`src/rtl/ddr4_wr_pkg.sv`:
```
`default_nettype none
// ============================================================================
// ddr4_wr_pkg -- shared types and AXI constants for the X_k DDR4 writer
// Rev 1.0
// ============================================================================
package ddr4_wr_pkg;

    typedef enum logic [1:0] {
        IDLE = 2'd0,
        AW   = 2'd1,
        W    = 2'd2,
        B    = 2'd3
    } wr_state_t;

    localparam logic [2:0] AXI_SIZE_64B   = 3'b110;
    localparam logic [1:0] AXI_BURST_INCR = 2'b01;
    localparam logic [1:0] AXI_RESP_OKAY  = 2'b00;

    // 512-bit beats needed to carry dim 64-bit elements
    function automatic int beats_for(input int dim);
        return (dim * 8 + 63) / 64;
    endfunction

endpackage
`default_nettype wire

```
`src/rtl/ddr4_writer_xk_vec_fifo.sv`:
```
`default_nettype none
// ============================================================================
// vec_fifo -- whole-vector synchronous FIFO with explicit occupancy count
// Rev 1.0
// ============================================================================
module vec_fifo #(
    parameter int DEPTH = 4,
    parameter int WIDTH = 768
) (
    input  logic             clk,
    input  logic             rst,
    input  logic             clr,
    input  logic             push,
    input  logic             pop,
    input  logic [WIDTH-1:0] din,
    output logic             full,
    output logic             empty,
    output logic [WIDTH-1:0] head
);

    localparam int c_PTR_W = (DEPTH > 1) ? $clog2(DEPTH) : 1;
    localparam int c_CNT_W = $clog2(DEPTH + 1);
    localparam logic [c_CNT_W-1:0] c_DEPTH = c_CNT_W'(DEPTH);

    logic [WIDTH-1:0]   r_mem [DEPTH];
    logic [c_PTR_W-1:0] r_wr_ptr;
    logic [c_PTR_W-1:0] r_rd_ptr;
    logic [c_CNT_W-1:0] r_count;
    logic               w_do_push;
    logic               w_do_pop;

    assign full      = (r_count == c_DEPTH);
    assign empty     = (r_count == '0);
    assign w_do_push = push & ~full;
    assign w_do_pop  = pop & ~empty;
    assign head      = r_mem[r_rd_ptr];

    // DEPTH is a power of two, so pointer overflow is the modulo wrap
    always_ff @(posedge clk or posedge rst) begin
        if (rst) begin
            r_wr_ptr <= '0;
            r_rd_ptr <= '0;
            r_count  <= '0;
        end else if (clr) begin
            r_wr_ptr <= '0;
            r_rd_ptr <= '0;
            r_count  <= '0;
        end else begin
            if (w_do_push) r_wr_ptr <= r_wr_ptr + c_PTR_W'(1);
            if (w_do_pop)  r_rd_ptr <= r_rd_ptr + c_PTR_W'(1);
            case ({w_do_push, w_do_pop})
                2'b10:   r_count <= r_count + c_CNT_W'(1);
                2'b01:   r_count <= r_count - c_CNT_W'(1);
                default: r_count <= r_count;
            endcase
        end
    end

    always_ff @(posedge clk) begin
        if (w_do_push) r_mem[r_wr_ptr] <= din;
    end

endmodule
`default_nettype wire

```
`src/rtl/ddr4_writer_xk.sv`:
```
`default_nettype none
// ============================================================================
// ddr4_writer_xk -- drains X_k state vectors into DDR4 as 512-bit AXI4 bursts
// Rev 1.0
// ============================================================================
module ddr4_writer_xk
    import ddr4_wr_pkg::*;
#(
    parameter int          STATE_DIM      = 12,
    parameter int          MAX_ITERATIONS = 100,
    parameter logic [31:0] ADDR_XK_BASE   = 32'h0080_0000,
    parameter int          WB_DEPTH       = 4
) (
    input  logic                    clk,
    input  logic                    rst,
    input  logic                    start_write,
    input  logic [STATE_DIM*64-1:0] X_k_in,
    input  logic                    X_k_valid_in,
    output logic                    X_k_ready,
    output logic [31:0]             axi_awaddr,
    output logic [7:0]              axi_awlen,
    output logic [2:0]              axi_awsize,
    output logic [1:0]              axi_awburst,
    output logic                    axi_awvalid,
    input  logic                    axi_awready,
    output logic [511:0]            axi_wdata,
    output logic [63:0]             axi_wstrb,
    output logic                    axi_wlast,
    output logic                    axi_wvalid,
    input  logic                    axi_wready,
    input  logic [1:0]              axi_bresp,
    input  logic                    axi_bvalid,
    output logic                    axi_bready,
    output logic                    all_X_k_written,
    output logic                    write_error,
    output logic                    overflow
);

    localparam int c_BEATS  = beats_for(STATE_DIM);
    localparam int c_VEC_W  = STATE_DIM * 64;
    localparam int c_PAD_W  = c_BEATS * 512;
    localparam int c_BIDX_W = (c_BEATS > 1) ? $clog2(c_BEATS) : 1;
    localparam int c_CNT_W  = $clog2(MAX_ITERATIONS + 1);
    localparam logic [31:0]         c_STRIDE    = 32'(c_BEATS * 64);
    localparam logic [c_BIDX_W-1:0] c_LAST_BEAT = c_BIDX_W'(c_BEATS - 1);
    localparam logic [c_CNT_W-1:0]  c_MAX_CNT   = c_CNT_W'(MAX_ITERATIONS);
    localparam logic [c_CNT_W-1:0]  c_LAST_RESP = c_CNT_W'(MAX_ITERATIONS - 1);
    // one strobe bit per byte of the padded vector, low STATE_DIM*8 set
    localparam logic [c_BEATS*64-1:0] c_STRB_ALL =
        {(c_BEATS*64){1'b1}} >> (c_BEATS*64 - STATE_DIM*8);

    wr_state_t            r_state, w_state_nxt;
    logic [31:0]          r_awaddr, w_awaddr_nxt;
    logic                 r_awvalid, w_awvalid_nxt;
    logic [511:0]         r_wdata, w_wdata_nxt;
    logic [63:0]          r_wstrb, w_wstrb_nxt;
    logic                 r_wlast, w_wlast_nxt;
    logic                 r_wvalid, w_wvalid_nxt;
    logic                 r_bready, w_bready_nxt;
    logic [c_BIDX_W-1:0]  r_beat, w_beat_nxt, w_beat_inc;

    logic                 r_running;
    logic                 r_all_done;
    logic                 r_write_error;
    logic                 r_overflow;
    logic [c_CNT_W-1:0]   r_push_cnt;
    logic [c_CNT_W-1:0]   r_resp_cnt;
    logic [31:0]          r_wr_idx;

    logic                 w_start;
    logic                 w_done_acc;
    logic                 w_push;
    logic                 w_ovf_set;
    logic                 w_pop;
    logic                 w_resp_evt;
    logic                 w_err_set;
    logic                 w_batch_done;
    logic                 w_fifo_full;
    logic                 w_fifo_empty;
    logic [c_VEC_W-1:0]   w_head;
    logic [c_PAD_W-1:0]   w_head_pad;
    logic [511:0]         w_beats [c_BEATS];
    logic [63:0]          w_strbs [c_BEATS];

    assign w_start    = start_write & (~r_running | r_all_done);
    assign w_done_acc = (r_push_cnt == c_MAX_CNT);
    assign X_k_ready  = r_running & ~w_done_acc & ~w_fifo_full;
    assign w_push     = X_k_valid_in & X_k_ready;
    assign w_ovf_set  = X_k_valid_in & r_running & w_fifo_full & ~w_done_acc;

    vec_fifo #(
        .DEPTH (WB_DEPTH),
        .WIDTH (c_VEC_W)
    ) u_fifo (
        .clk   (clk),
        .rst   (rst),
        .clr   (w_start),
        .push  (w_push),
        .pop   (w_pop),
        .din   (X_k_in),
        .full  (w_fifo_full),
        .empty (w_fifo_empty),
        .head  (w_head)
    );

    always_comb begin
        w_head_pad                = '0;
        w_head_pad[c_VEC_W-1:0]   = w_head;
    end

    for (genvar gi = 0; gi < c_BEATS; gi++) begin : g_beat
        assign w_beats[gi] = w_head_pad[gi*512 +: 512];
        assign w_strbs[gi] = c_STRB_ALL[gi*64 +: 64];
    end

    assign w_beat_inc = r_beat + c_BIDX_W'(1);

    always_comb begin
        w_state_nxt   = r_state;
        w_awaddr_nxt  = r_awaddr;
        w_awvalid_nxt = r_awvalid;
        w_wdata_nxt   = r_wdata;
        w_wstrb_nxt   = r_wstrb;
        w_wlast_nxt   = r_wlast;
        w_wvalid_nxt  = r_wvalid;
        w_bready_nxt  = r_bready;
        w_beat_nxt    = r_beat;
        w_pop         = 1'b0;
        w_resp_evt    = 1'b0;
        w_err_set     = 1'b0;
        w_batch_done  = 1'b0;
        case (r_state)
            IDLE: begin
                if (!w_fifo_empty) begin
                    w_state_nxt   = AW;
                    w_awaddr_nxt  = ADDR_XK_BASE + r_wr_idx * c_STRIDE;
                    w_awvalid_nxt = 1'b1;
                end
            end
            AW: begin
                if (axi_awready) begin
                    w_state_nxt   = W;
                    w_awvalid_nxt = 1'b0;
                    w_beat_nxt    = '0;
                    w_wdata_nxt   = w_beats[0];
                    w_wstrb_nxt   = w_strbs[0];
                    w_wlast_nxt   = (c_BEATS == 1);
                    w_wvalid_nxt  = 1'b1;
                end
            end
            W: begin
                if (axi_wready) begin
                    if (r_wlast) begin
                        // head is released only once its last beat is taken
                        w_state_nxt  = B;
                        w_wvalid_nxt = 1'b0;
                        w_bready_nxt = 1'b1;
                        w_pop        = 1'b1;
                    end else begin
                        w_beat_nxt  = w_beat_inc;
                        w_wdata_nxt = w_beats[w_beat_inc];
                        w_wstrb_nxt = w_strbs[w_beat_inc];
                        w_wlast_nxt = (w_beat_inc == c_LAST_BEAT);
                    end
                end
            end
            B: begin
                if (axi_bvalid) begin
                    w_state_nxt  = IDLE;
                    w_bready_nxt = 1'b0;
                    w_resp_evt   = 1'b1;
                    w_err_set    = (axi_bresp != AXI_RESP_OKAY);
                    w_batch_done = (r_resp_cnt == c_LAST_RESP);
                end
            end
            default: w_state_nxt = IDLE;
        endcase
    end

    always_ff @(posedge clk or posedge rst) begin
        if (rst) begin
            r_state   <= IDLE;
            r_awaddr  <= '0;
            r_awvalid <= 1'b0;
            r_wdata   <= '0;
            r_wstrb   <= '0;
            r_wlast   <= 1'b0;
            r_wvalid  <= 1'b0;
            r_bready  <= 1'b0;
            r_beat    <= '0;
        end else begin
            r_state   <= w_state_nxt;
            r_awaddr  <= w_awaddr_nxt;
            r_awvalid <= w_awvalid_nxt;
            r_wdata   <= w_wdata_nxt;
            r_wstrb   <= w_wstrb_nxt;
            r_wlast   <= w_wlast_nxt;
            r_wvalid  <= w_wvalid_nxt;
            r_bready  <= w_bready_nxt;
            r_beat    <= w_beat_nxt;
        end
    end

    always_ff @(posedge clk or posedge rst) begin
        if (rst) begin
            r_running     <= 1'b0;
            r_all_done    <= 1'b0;
            r_write_error <= 1'b0;
            r_overflow    <= 1'b0;
            r_push_cnt    <= '0;
            r_resp_cnt    <= '0;
            r_wr_idx      <= '0;
        end else if (w_start) begin
            r_running     <= 1'b1;
            r_all_done    <= 1'b0;
            r_write_error <= 1'b0;
            r_overflow    <= 1'b0;
            r_push_cnt    <= '0;
            r_resp_cnt    <= '0;
            r_wr_idx      <= '0;
        end else begin
            if (w_push)    r_push_cnt <= r_push_cnt + c_CNT_W'(1);
            if (w_ovf_set) r_overflow <= 1'b1;
            if (w_resp_evt) begin
                r_resp_cnt <= r_resp_cnt + c_CNT_W'(1);
                r_wr_idx   <= r_wr_idx + 32'd1;
            end
            if (w_err_set) r_write_error <= 1'b1;
            if (w_batch_done) begin
                r_all_done <= 1'b1;
                r_running  <= 1'b0;
            end
        end
    end

    assign axi_awaddr      = r_awaddr;
    assign axi_awlen       = 8'(c_BEATS - 1);
    assign axi_awsize      = AXI_SIZE_64B;
    assign axi_awburst     = AXI_BURST_INCR;
    assign axi_awvalid     = r_awvalid;
    assign axi_wdata       = r_wdata;
    assign axi_wstrb       = r_wstrb;
    assign axi_wlast       = r_wlast;
    assign axi_wvalid      = r_wvalid;
    assign axi_bready      = r_bready;
    assign all_X_k_written = r_all_done;
    assign write_error     = r_write_error;
    assign overflow        = r_overflow;

endmodule
`default_nettype wire

```
`config.mk`:
```
export PLATFORM = asap7
export DESIGN_NAME = ddr4_writer_xk
export DESIGN_NICKNAME = d
export VERILOG_FILES = /design/src/rtl/ddr4_wr_pkg.sv /design/src/rtl/ddr4_writer_xk_vec_fifo.sv /design/src/rtl/ddr4_writer_xk.sv
export SDC_FILE = /design/constraint.sdc
export NUM_CORES = 2
export LEC_CHECK = 0
export BUFFER_PORTS_ARGS = -buffer_cell BUFx4_ASAP7_75t_R
export CORE_MARGIN = 1.2
export CORE_UTILIZATION = 54
export CORNER = WC
export CTS_CLUSTER_SIZE = 12
export DETAILED_ROUTE_END_ITERATION = 6
export PLACE_DENSITY = 0.75
export SYNTH_ARGS = -nofsm -noshare
export SYNTH_HDL_FRONTEND = slang
export SYNTH_SLANG_ARGS = --single-unit
```
`constraint.sdc`:
```
# times in ps, capacitances in fF
create_clock -name clk -period 3680 [get_ports clk]
set_input_delay 184 -clock clk [delete_from_list [all_inputs] [get_ports clk]]
set_output_delay 184 -clock clk [all_outputs]
set_load 1 [all_outputs]
```
`asap7_excerpts/config.mk`:
```
# Some lines of asap7/config.mk
# The design's config.mk overrides what is set with ?=.
export DONT_USE_CELLS          = *x1p*_ASAP7* *xp*_ASAP7*
export DONT_USE_CELLS          += SDF* ICG*
export PLACE_DENSITY ?= 0.60
export MIN_ROUTING_LAYER       ?= M2
export MIN_CLK_ROUTING_LAYER   ?= M4
export MAX_ROUTING_LAYER       ?= M7
```
`asap7_excerpts/tech.lef`:
```
# Some lines of asap7/lef/asap7_tech_1x_201209.lef
LAYER M1
  TYPE ROUTING ;
  DIRECTION VERTICAL ;
  PITCH 0.036 ;
  WIDTH 0.018 ;
END M1
LAYER M2
  TYPE ROUTING ;
  DIRECTION HORIZONTAL ;
  WIDTH 0.018 ;
  PITCH 0.045 0.036 ;
END M2
LAYER M3
  TYPE ROUTING ;
  DIRECTION VERTICAL ;
  PITCH 0.036 ;
  WIDTH 0.018 ;
END M3
LAYER M4
  TYPE ROUTING ;
  DIRECTION HORIZONTAL ;
  PITCH 0.048 ;
  WIDTH 0.024 ;
END M4
LAYER M5
  TYPE ROUTING ;
  DIRECTION VERTICAL ;
  PITCH 0.048 ;
  WIDTH 0.024 ;
END M5
LAYER M6
  TYPE ROUTING ;
  DIRECTION HORIZONTAL ;
  PITCH 0.064 ;
  WIDTH 0.032 ;
END M6
LAYER M7
  TYPE ROUTING ;
  DIRECTION VERTICAL ;
  PITCH 0.064 ;
  WIDTH 0.032 ;
  TYPE ROUTING ;
  DIRECTION VERTICAL ;
END M7
# Some lines of asap7/lef/asap7sc7p5t_28_R_1x_220121a.lef
SITE asap7sc7p5t
  CLASS CORE ;
  SIZE 0.054 BY 0.270 ;
END asap7sc7p5t
```
`asap7_excerpts/setRC.tcl`:
```
# Some lines of asap7/setRC.tcl
# kohm/um and fF/um, for estimates until the routed wires are extracted.
set_layer_rc -layer M2 -resistance 4.62311E-02 -capacitance 1.84542E-01
set_layer_rc -layer M3 -resistance 3.63251E-02 -capacitance 1.53955E-01
set_layer_rc -layer M4 -resistance 2.03083E-02 -capacitance 1.89434E-01
set_layer_rc -layer M5 -resistance 1.93005E-02 -capacitance 1.71593E-01
set_layer_rc -layer M6 -resistance 1.18619E-02 -capacitance 1.76146E-01
set_layer_rc -layer M7 -resistance 1.25311E-02 -capacitance 1.47030E-01
set_wire_rc -signal -resistance 3.23151E-02 -capacitance 1.73323E-01
set_wire_rc -clock -resistance 5.13971E-02 -capacitance 1.44549E-01
```
`asap7_excerpts/cells.lib`:
```
/* Parts of the Liberty data used for synthesis and timing (excerpt, values as in the source). It
   holds, for a selection of cell families, the type with the most instances after synthesis. It
   also covers part of the worst setup path after layout. Some of that path's arcs have their delay
   table, in full. Of an arc's conditions, only those that set its delay on the path are kept. All
   files have the units and conditions of the first. Everything else is left out. */
/* asap7/lib/NLDM/asap7sc7p5t_AO_RVT_SS_nldm_211120.lib.gz */
library (asap7sc7p5t_AO_RVT_SS_nldm_211120) {
  delay_model : table_lookup;
  capacitive_load_unit (1,ff);
  leakage_power_unit : "1pW";
  time_unit : "1ps";
  voltage_unit : "1V";
  nom_temperature : 100;
  nom_voltage : 0.63;
  operating_conditions (PVT_0P63V_100C) {
    process : 1;
    temperature : 100;
    voltage : 0.63;
  }
  cell (AO21x1_ASAP7_75t_R) {
    area : 0.08748;
    leakage_power () {
      value : 1595.57;
    }
    pin (Y) {
      direction : output;
      function : "(A1 * A2) + (B)";
    }
    pin (A1) {
      direction : input;
      capacitance : 0.514506;
    }
    pin (A2) {
      direction : input;
      capacitance : 0.528252;
    }
    pin (B) {
      direction : input;
      capacitance : 0.529141;
    }
  }
}
/* asap7/lib/NLDM/asap7sc7p5t_INVBUF_RVT_SS_nldm_220122.lib.gz */
library (asap7sc7p5t_INVBUF_RVT_SS_nldm_211120) {
  lu_table_template (delay_template_7x7_x1) {
    variable_1 : input_net_transition;
    variable_2 : total_output_net_capacitance;
  }
  cell (BUFx5_ASAP7_75t_R) {
    area : 0.11664;
    pin (Y) {
      direction : output;
      function : "A";
      timing () {
        related_pin : "A";
        timing_sense : positive_unate;
        timing_type : combinational;
        cell_rise (delay_template_7x7_x1) {
          index_1 ("5, 10, 20, 40, 80, 160, 320");
          index_2 ("2.88, 5.76, 11.52, 23.04, 46.08, 92.16, 184.32");
          values ( \
            "28.4303, 33.251, 41.5896, 56.9853, 86.9638, 146.512, 265.344", \
            "30.1828, 34.9991, 43.3226, 58.7271, 88.7125, 148.28, 267.096", \
            "34.0403, 38.8452, 46.9671, 62.3633, 92.3516, 151.897, 270.726", \
            "41.3653, 46.1307, 54.3729, 69.5564, 99.6593, 159.125, 277.988", \
            "53.5547, 58.4828, 66.8508, 82.1981, 112.096, 171.504, 290.348", \
            "70.3586, 75.7065, 84.4135, 99.8449, 129.812, 189.369, 308.003", \
            "92.9818, 99.1185, 108.501, 124.484, 154.519, 213.86, 332.492" \
          );
        }
      }
    }
    pin (A) {
      direction : input;
      capacitance : 0.587514;
    }
  }
  cell (INVx1_ASAP7_75t_R) {
    area : 0.04374;
    leakage_power () {
      value : 707.158;
    }
    pin (Y) {
      direction : output;
      function : "!A";
    }
    pin (A) {
      direction : input;
      capacitance : 0.578766;
    }
  }
}
/* asap7/lib/NLDM/asap7sc7p5t_OA_RVT_SS_nldm_211120.lib.gz */
library (asap7sc7p5t_OA_RVT_SS_nldm_211120) {
  lu_table_template (delay_template_7x7_x1) {
    variable_1 : input_net_transition;
    variable_2 : total_output_net_capacitance;
  }
  cell (OA211x2_ASAP7_75t_R) {
    area : 0.11664;
    leakage_power () {
      value : 2244.72;
    }
    pin (Y) {
      direction : output;
      function : "(A1 * B * C) + (A2 * B * C)";
      timing () {
        related_pin : "C";
        timing_sense : positive_unate;
        timing_type : combinational;
        when : "(A1 * !A2 * B)";
        cell_rise (delay_template_7x7_x1) {
          index_1 ("5, 10, 20, 40, 80, 160, 320");
          index_2 ("1.44, 2.88, 5.76, 11.52, 23.04, 46.08, 92.16");
          values ( \
            "39.4241, 45.93, 56.8643, 76.3947, 113.727, 187.629, 335.025", \
            "40.7108, 47.2193, 58.1539, 77.6834, 115.016, 188.924, 336.319", \
            "42.9382, 49.4566, 60.3908, 79.9237, 117.263, 191.17, 338.566", \
            "46.8606, 53.3155, 64.2314, 83.7366, 121.08, 194.944, 342.361", \
            "53.5698, 60.1713, 71.2029, 90.8294, 128.191, 202.114, 349.495", \
            "63.4293, 70.3479, 81.6613, 101.514, 139.044, 212.971, 360.349", \
            "76.1973, 83.6443, 95.3817, 115.532, 153.334, 227.43, 374.982" \
          );
        }
      }
    }
    pin (A1) {
      direction : input;
      capacitance : 0.452518;
    }
    pin (A2) {
      direction : input;
      capacitance : 0.481403;
    }
    pin (B) {
      direction : input;
      capacitance : 0.364942;
    }
    pin (C) {
      direction : input;
      capacitance : 0.375156;
    }
  }
}
/* asap7/lib/NLDM/asap7sc7p5t_SEQ_RVT_SS_nldm_220123.lib */
library (asap7sc7p5t_SEQ_RVT_SS_nldm_220123) {
  cell (DFFHQNx1_ASAP7_75t_R) {
    area : 0.2916;
    leakage_power () {
      value : 3148.24;
    }
    pin (QN) {
      direction : output;
      function : "IQN";
    }
    pin (CLK) {
      direction : input;
      capacitance : 0.446638;
    }
    pin (D) {
      direction : input;
      capacitance : 0.524726;
    }
    ff (IQN,IQNN) {
      clocked_on : "CLK";
      next_state : "!D";
    }
  }
}
/* asap7/lib/NLDM/asap7sc7p5t_SIMPLE_RVT_SS_nldm_211120.lib.gz */
library (asap7sc7p5t_SIMPLE_RVT_SS_nldm_211120) {
  cell (NAND2x1_ASAP7_75t_R) {
    area : 0.08748;
    leakage_power () {
      value : 1019.9;
    }
    pin (Y) {
      direction : output;
      function : "(!A) + (!B)";
    }
    pin (A) {
      direction : input;
      capacitance : 0.924899;
    }
    pin (B) {
      direction : input;
      capacitance : 0.924444;
    }
  }
}
```
# --- Use of the excerpt's cells after synthesis ---
synth_cells_by_type:
  columns: ["cell", "count", "total_area_um2"]
  rows:
  - ["AO21x1", 3112, 272.238]
  - ["DFFHQNx1", 3072, 895.795]
  - ["INVx1", 2114, 92.466]
  - ["OA211x2", 1809, 211.002]
  - ["NAND2x1", 1568, 137.169]
  - ["types not in the excerpt (31)", 6802, 807.368]
  - ["all cells", 18477, 2416.037]

# --- Slew, load and delay along the final worst setup path ---
# Loads are pin plus wire capacitance. Wire resistance can move a delay away from a plain table lookup.
layout_path_start:
  kind: "flip-flop to flip-flop"
  launch_clk_at_ps: 190.4
layout_path_arcs:
  columns: ["cell", "pins", "edges", "wire_delay_in_ps", "input_transition_ps", "load_cap_fF", "cell_delay_ps", "out_arrival_ps"]
  rows:
  - ["DFFASRHQNx1", "CLK to QN", "rise to fall", 0.0, 17.3, 3.78, 114.8, 305.2]
  - ["AND2x4", "A to Y", "fall to fall", 0.2, 70.2, 4.32, 52.3, 357.7]
  - ["AOI211x1", "A2 to Y", "fall to rise", 0.2, 20.8, 3.81, 52.9, 410.9]
  - ["OA211x2", "C to Y", "rise to rise", 0.3, 102.7, 20.96, 115.9, 527.1]
  - ["BUFx5", "A to Y", "rise to rise", 0.8, 173.6, 58.05, 126.3, 654.1]
  - ["BUFx3", "A to Y", "rise to rise", 29.8, 215.4, 41.60, 146.9, 830.9]
  - ["BUFx5", "A to Y", "rise to rise", 11.7, 221.5, 46.69, 127.6, 970.2]
  - ["BUFx5", "A to Y", "rise to rise", 27.8, 178.5, 52.11, 128.9, 1126.9]
  - ["BUFx3", "A to Y", "rise to rise", 22.7, 186.8, 39.21, 126.8, 1276.4]
  - ["NOR2x1", "B to Y", "rise to fall", 31.6, 232.9, 0.83, 47.2, 1355.2]
  - ["AO21x1", "B to Y", "fall to fall", 0.1, 50.3, 0.58, 40.5, 1395.7]
layout_path_end:
  t_arrival_ps: 1395.7
  t_required_ps: 3843.5
  slack_ps: 2447.7

==> run_results.csv <==
group,metric,value,unit
outcome,status,"complete, but fails checks",
outcome,violations,"max-slew violations",
timing,finClkSkew,26.2,ps
clock_network,clkSinkCount,3668,
setup_path,reg2reg_depth,10,
yosys,syn_area,2420,µm²
layout,final_cell_mix,"3111 x AO21x1, 3072 x DFFHQNx1, 2110 x INVx1",
power,p_per_area,2100,nW/µm²
floorplanning,start_util,0.542,
layout,instances_no_fill,20400,
timing,fin_tns_setup,0,ps
clock_network,postCtsSetupBuffers,0,
yosys,avgSynthCellArea,0.131,µm²
timing,max_slew_margin,-0.00268,
timing,slew_viol_final,6,
timing,worst_pin_slew,321,ps
floorplanning,die_w,69.3,µm
yosys,ys_types,36,
clock_network,postCtsHoldBufs,0,
yosys,yosys_warnings,1,
yosys,ys_seq_area_frac,0.464,
yosys,synth-seq-cells,3668,
layout,syn2layout_area_growth,10.4,%
setup_path,path_max_fanout,62,
flow_run,maxCapViolations,0,
yosys,synth_ff_type,"DFFHQNx1",
floorplanning,die_height,69.3,µm
yosys,ys_top_cells_by_area,"DFFHQNx1 37%, AO21x1 11%, DFFASRHQNx1 9.4%, OA211x2 8.7%, NAND2x1 5.7%",
global_routing,grt-ovfl-total,0,
yosys,yosys.area.top_type_share,0.371,
layout,final_common_cell,"AO21x1",
clock_network,htreeDepth,5,
yosys,synthArstFlopShare,0.162,
timing,layout_min_cycle_time,1232,ps
setup_path,reg2reg_to,"u_fifo.r_mem[1][102]",
layout,num-nets-final,20200,
placed_design,place_hpwl,40.1,mm
worst_hold_path,min_from,"X_k_in[458]",
drt,viasPerCell,8.26,
drt,routedWlPerCell,3.06,µm
worst_hold_path,hold_depth,2,
floorplanning,core_area,4450,µm²
setup_path,startpoint_type,"flip-flop",
clock_network,clock_latency,191,ps
setup_path,reg2reg_slack,2448,ps
layout,drive_gt1_frac,0.237,
placed_design,dp_cells,19800,
placed_design,port_buffers,1385,
floorplanning,dieArea,4800,µm²
timing,whs,39.7,ps
power,cellLeakagePower,30400,nW
setup_path,path_common_cell,"BUFx5",
global_routing,grt_max_degree,100,
setup_path,slowest_delay,147,ps
setup_path,cp.buffers_inverters,5,
setup_path,crit_required,3843,ps
worst_hold_path,whs_endpoint,"u_fifo.r_mem[3][458]",
drt,vias,169000,
setup_path,critical_path_class,"flip-flop to flip-flop",
floorplanning,boundaryPins,1406,
timing,max_freq,0.812,GHz
clock_network,cts_buffer_depth,4,
setup_path,critPathTopFamily,"buffers and inverters",
power,power,0.00562,W
yosys,yosys.area.top_type,"DFFHQNx1",
power,max-vdd-ir-drop,0.889,mV
setup_path,end_kind,"flip-flop",
clock_network,cts_root_buf,"BUFx16f",
worst_hold_path,hp-class,"primary input to flip-flop",
drt,drc,0,
clock_network,cts_tree,"done",
global_routing,grt_pass1_wl,90.4,mm
placed_design,gp_congestion,0.591,
timing,period_share,0.335,
timing,finalHoldViolCount,0,
setup_path,worstPathArrival,1396,ps
drt,routed_wl,62.6,mm
drt,drtAntennaViolNets,0,
setup_path,path_cells,"AND2x4, AOI211x1, OA211x2, BUFx5, BUFx3, BUFx5, BUFx5, BUFx3, NOR2x1, AO21x1",
timing,rsz0062_at_grt,"no",
setup_path,reg2reg_from,"u_fifo.r_count[0]",
global_routing,grt_pass1_vias,148000,
yosys,syn_inst,18500,
setup_path,slowest_stage,"BUFx3",
global_routing,grt_usage,0.150,
clock_network,cts_resized,0,
clock_network,cts-buffers-inserted,343,
drt,dr.pass1.iters,5,
floorplanning,num_rows,247,
timing,final-setup-viol-count,0,
layout,utilization,0.599,
clock_network,path_clk_slew,18,ps
layout,antenna_cells,0,
drt,drt-initial-drc-count,4421,
-- Yosys cell counts, types with 4 or more instances --
cell type	number
OR4x1	13
BUFx6f	92
AOI211x1	4
OA21x2	31
AO21x1	3112
INVx1	2114
NAND2x1	1568
BUFx4f	8
BUFx12f	57
OA211x2	1809
OR3x1	522
AND2x2	26
BUFx2	1250
AND3x1	790
NOR2x1	1543
OR2x2	7
BUFx3	269
AOI21x1	1030
DFFHQNx1	3072
OR5x1	7
AND4x1	7
XOR2x2	8
AO21x2	500
OAI21x1	14
XNOR2x2	14
DFFASRHQNx1	596
-- how the worst max path moves through the flow --
stage / end / cells after the start / start
2_1_floorplan: all_X_k_written / 1 / rst
3_3_place_gp: u_fifo.r_mem[2][685] / 11 / X_k_valid_in
3_5_place_dp: u_fifo.r_mem[2][683] / 11 / X_k_valid_in
4_1_cts: u_fifo.r_mem[2][698] / 10 / u_fifo.r_count[0]
5_1_grt: u_fifo.r_mem[1][106] / 10 / u_fifo.r_count[0]
6_report: u_fifo.r_mem[1][102] / 10 / u_fifo.r_count[0]
-- cell type report --
cell class,instances,area [µm²]
Timing Repair Buffer,1684,174
Tie cell,616,26.9
Clock buffer,558,164
Tap cell,743,21.7
Clock inverter,24,9.49
Multi-Input combinational cell,11000,1060
Sequential cell,3668,1120
Fill cell,22500,1790
Inverter,2116,92.8
-- where the power goes --
group / switching, W / leakage (nW) / internal (W) / total [W]
Clock: 0.000378 / 3670 / 0.000773 / 0.00115
Sequential: 0.000294 / 10600 / 0.00177 / 0.00207
Combinational: 0.00116 / 16200 / 0.00121 / 0.00239
Total: 0.00183 / 30400 / 0.00376 / 0.00562
-- layer usage --
metal  track usage  wire length, µm
M7               0                2
M5          0.0452             3150
M3           0.287            28400
M6               0               20
M2           0.343            21500
M4          0.0660             9540
-- per-stage QoR --
step | setup WS [ps] | area, µm²
6_report | 2448 | 2670
2_1_floorplan | 562 | 2440
5_1_grt | 2418 | 2670
3_5_place_dp | 2396 | 2490
4_1_cts | 2461 | 2670
3_3_place_gp | 2396 | 2490
-- registers in the layout, indices dropped and copies added (netlist names), 2 cells and up --
register and cells:
u_fifo.r_mem 3072, axi_wdata 512, axi_awaddr 25, r_wr_idx 25
r_push_cnt 7, r_resp_cnt 7, u_fifo.r_count 3, axi_wstrb 2
r_state 2, u_fifo.r_rd_ptr 2, u_fifo.r_wr_ptr 2
-- kinds of logic (layout without fill, tap and decap cells) --
kind of cell,count (synthesis),after routing,synth area share
compound gates,6505,6505,0.273
simple gates,4488,4488,0.163
buf+inv,3792,4382,0.0979
flops,3668,3668,0.464
xor+xnor,22,22,0.00146
other cells,2,616,0.0000362
Note: power is estimated with default switching activity, not from simulation.
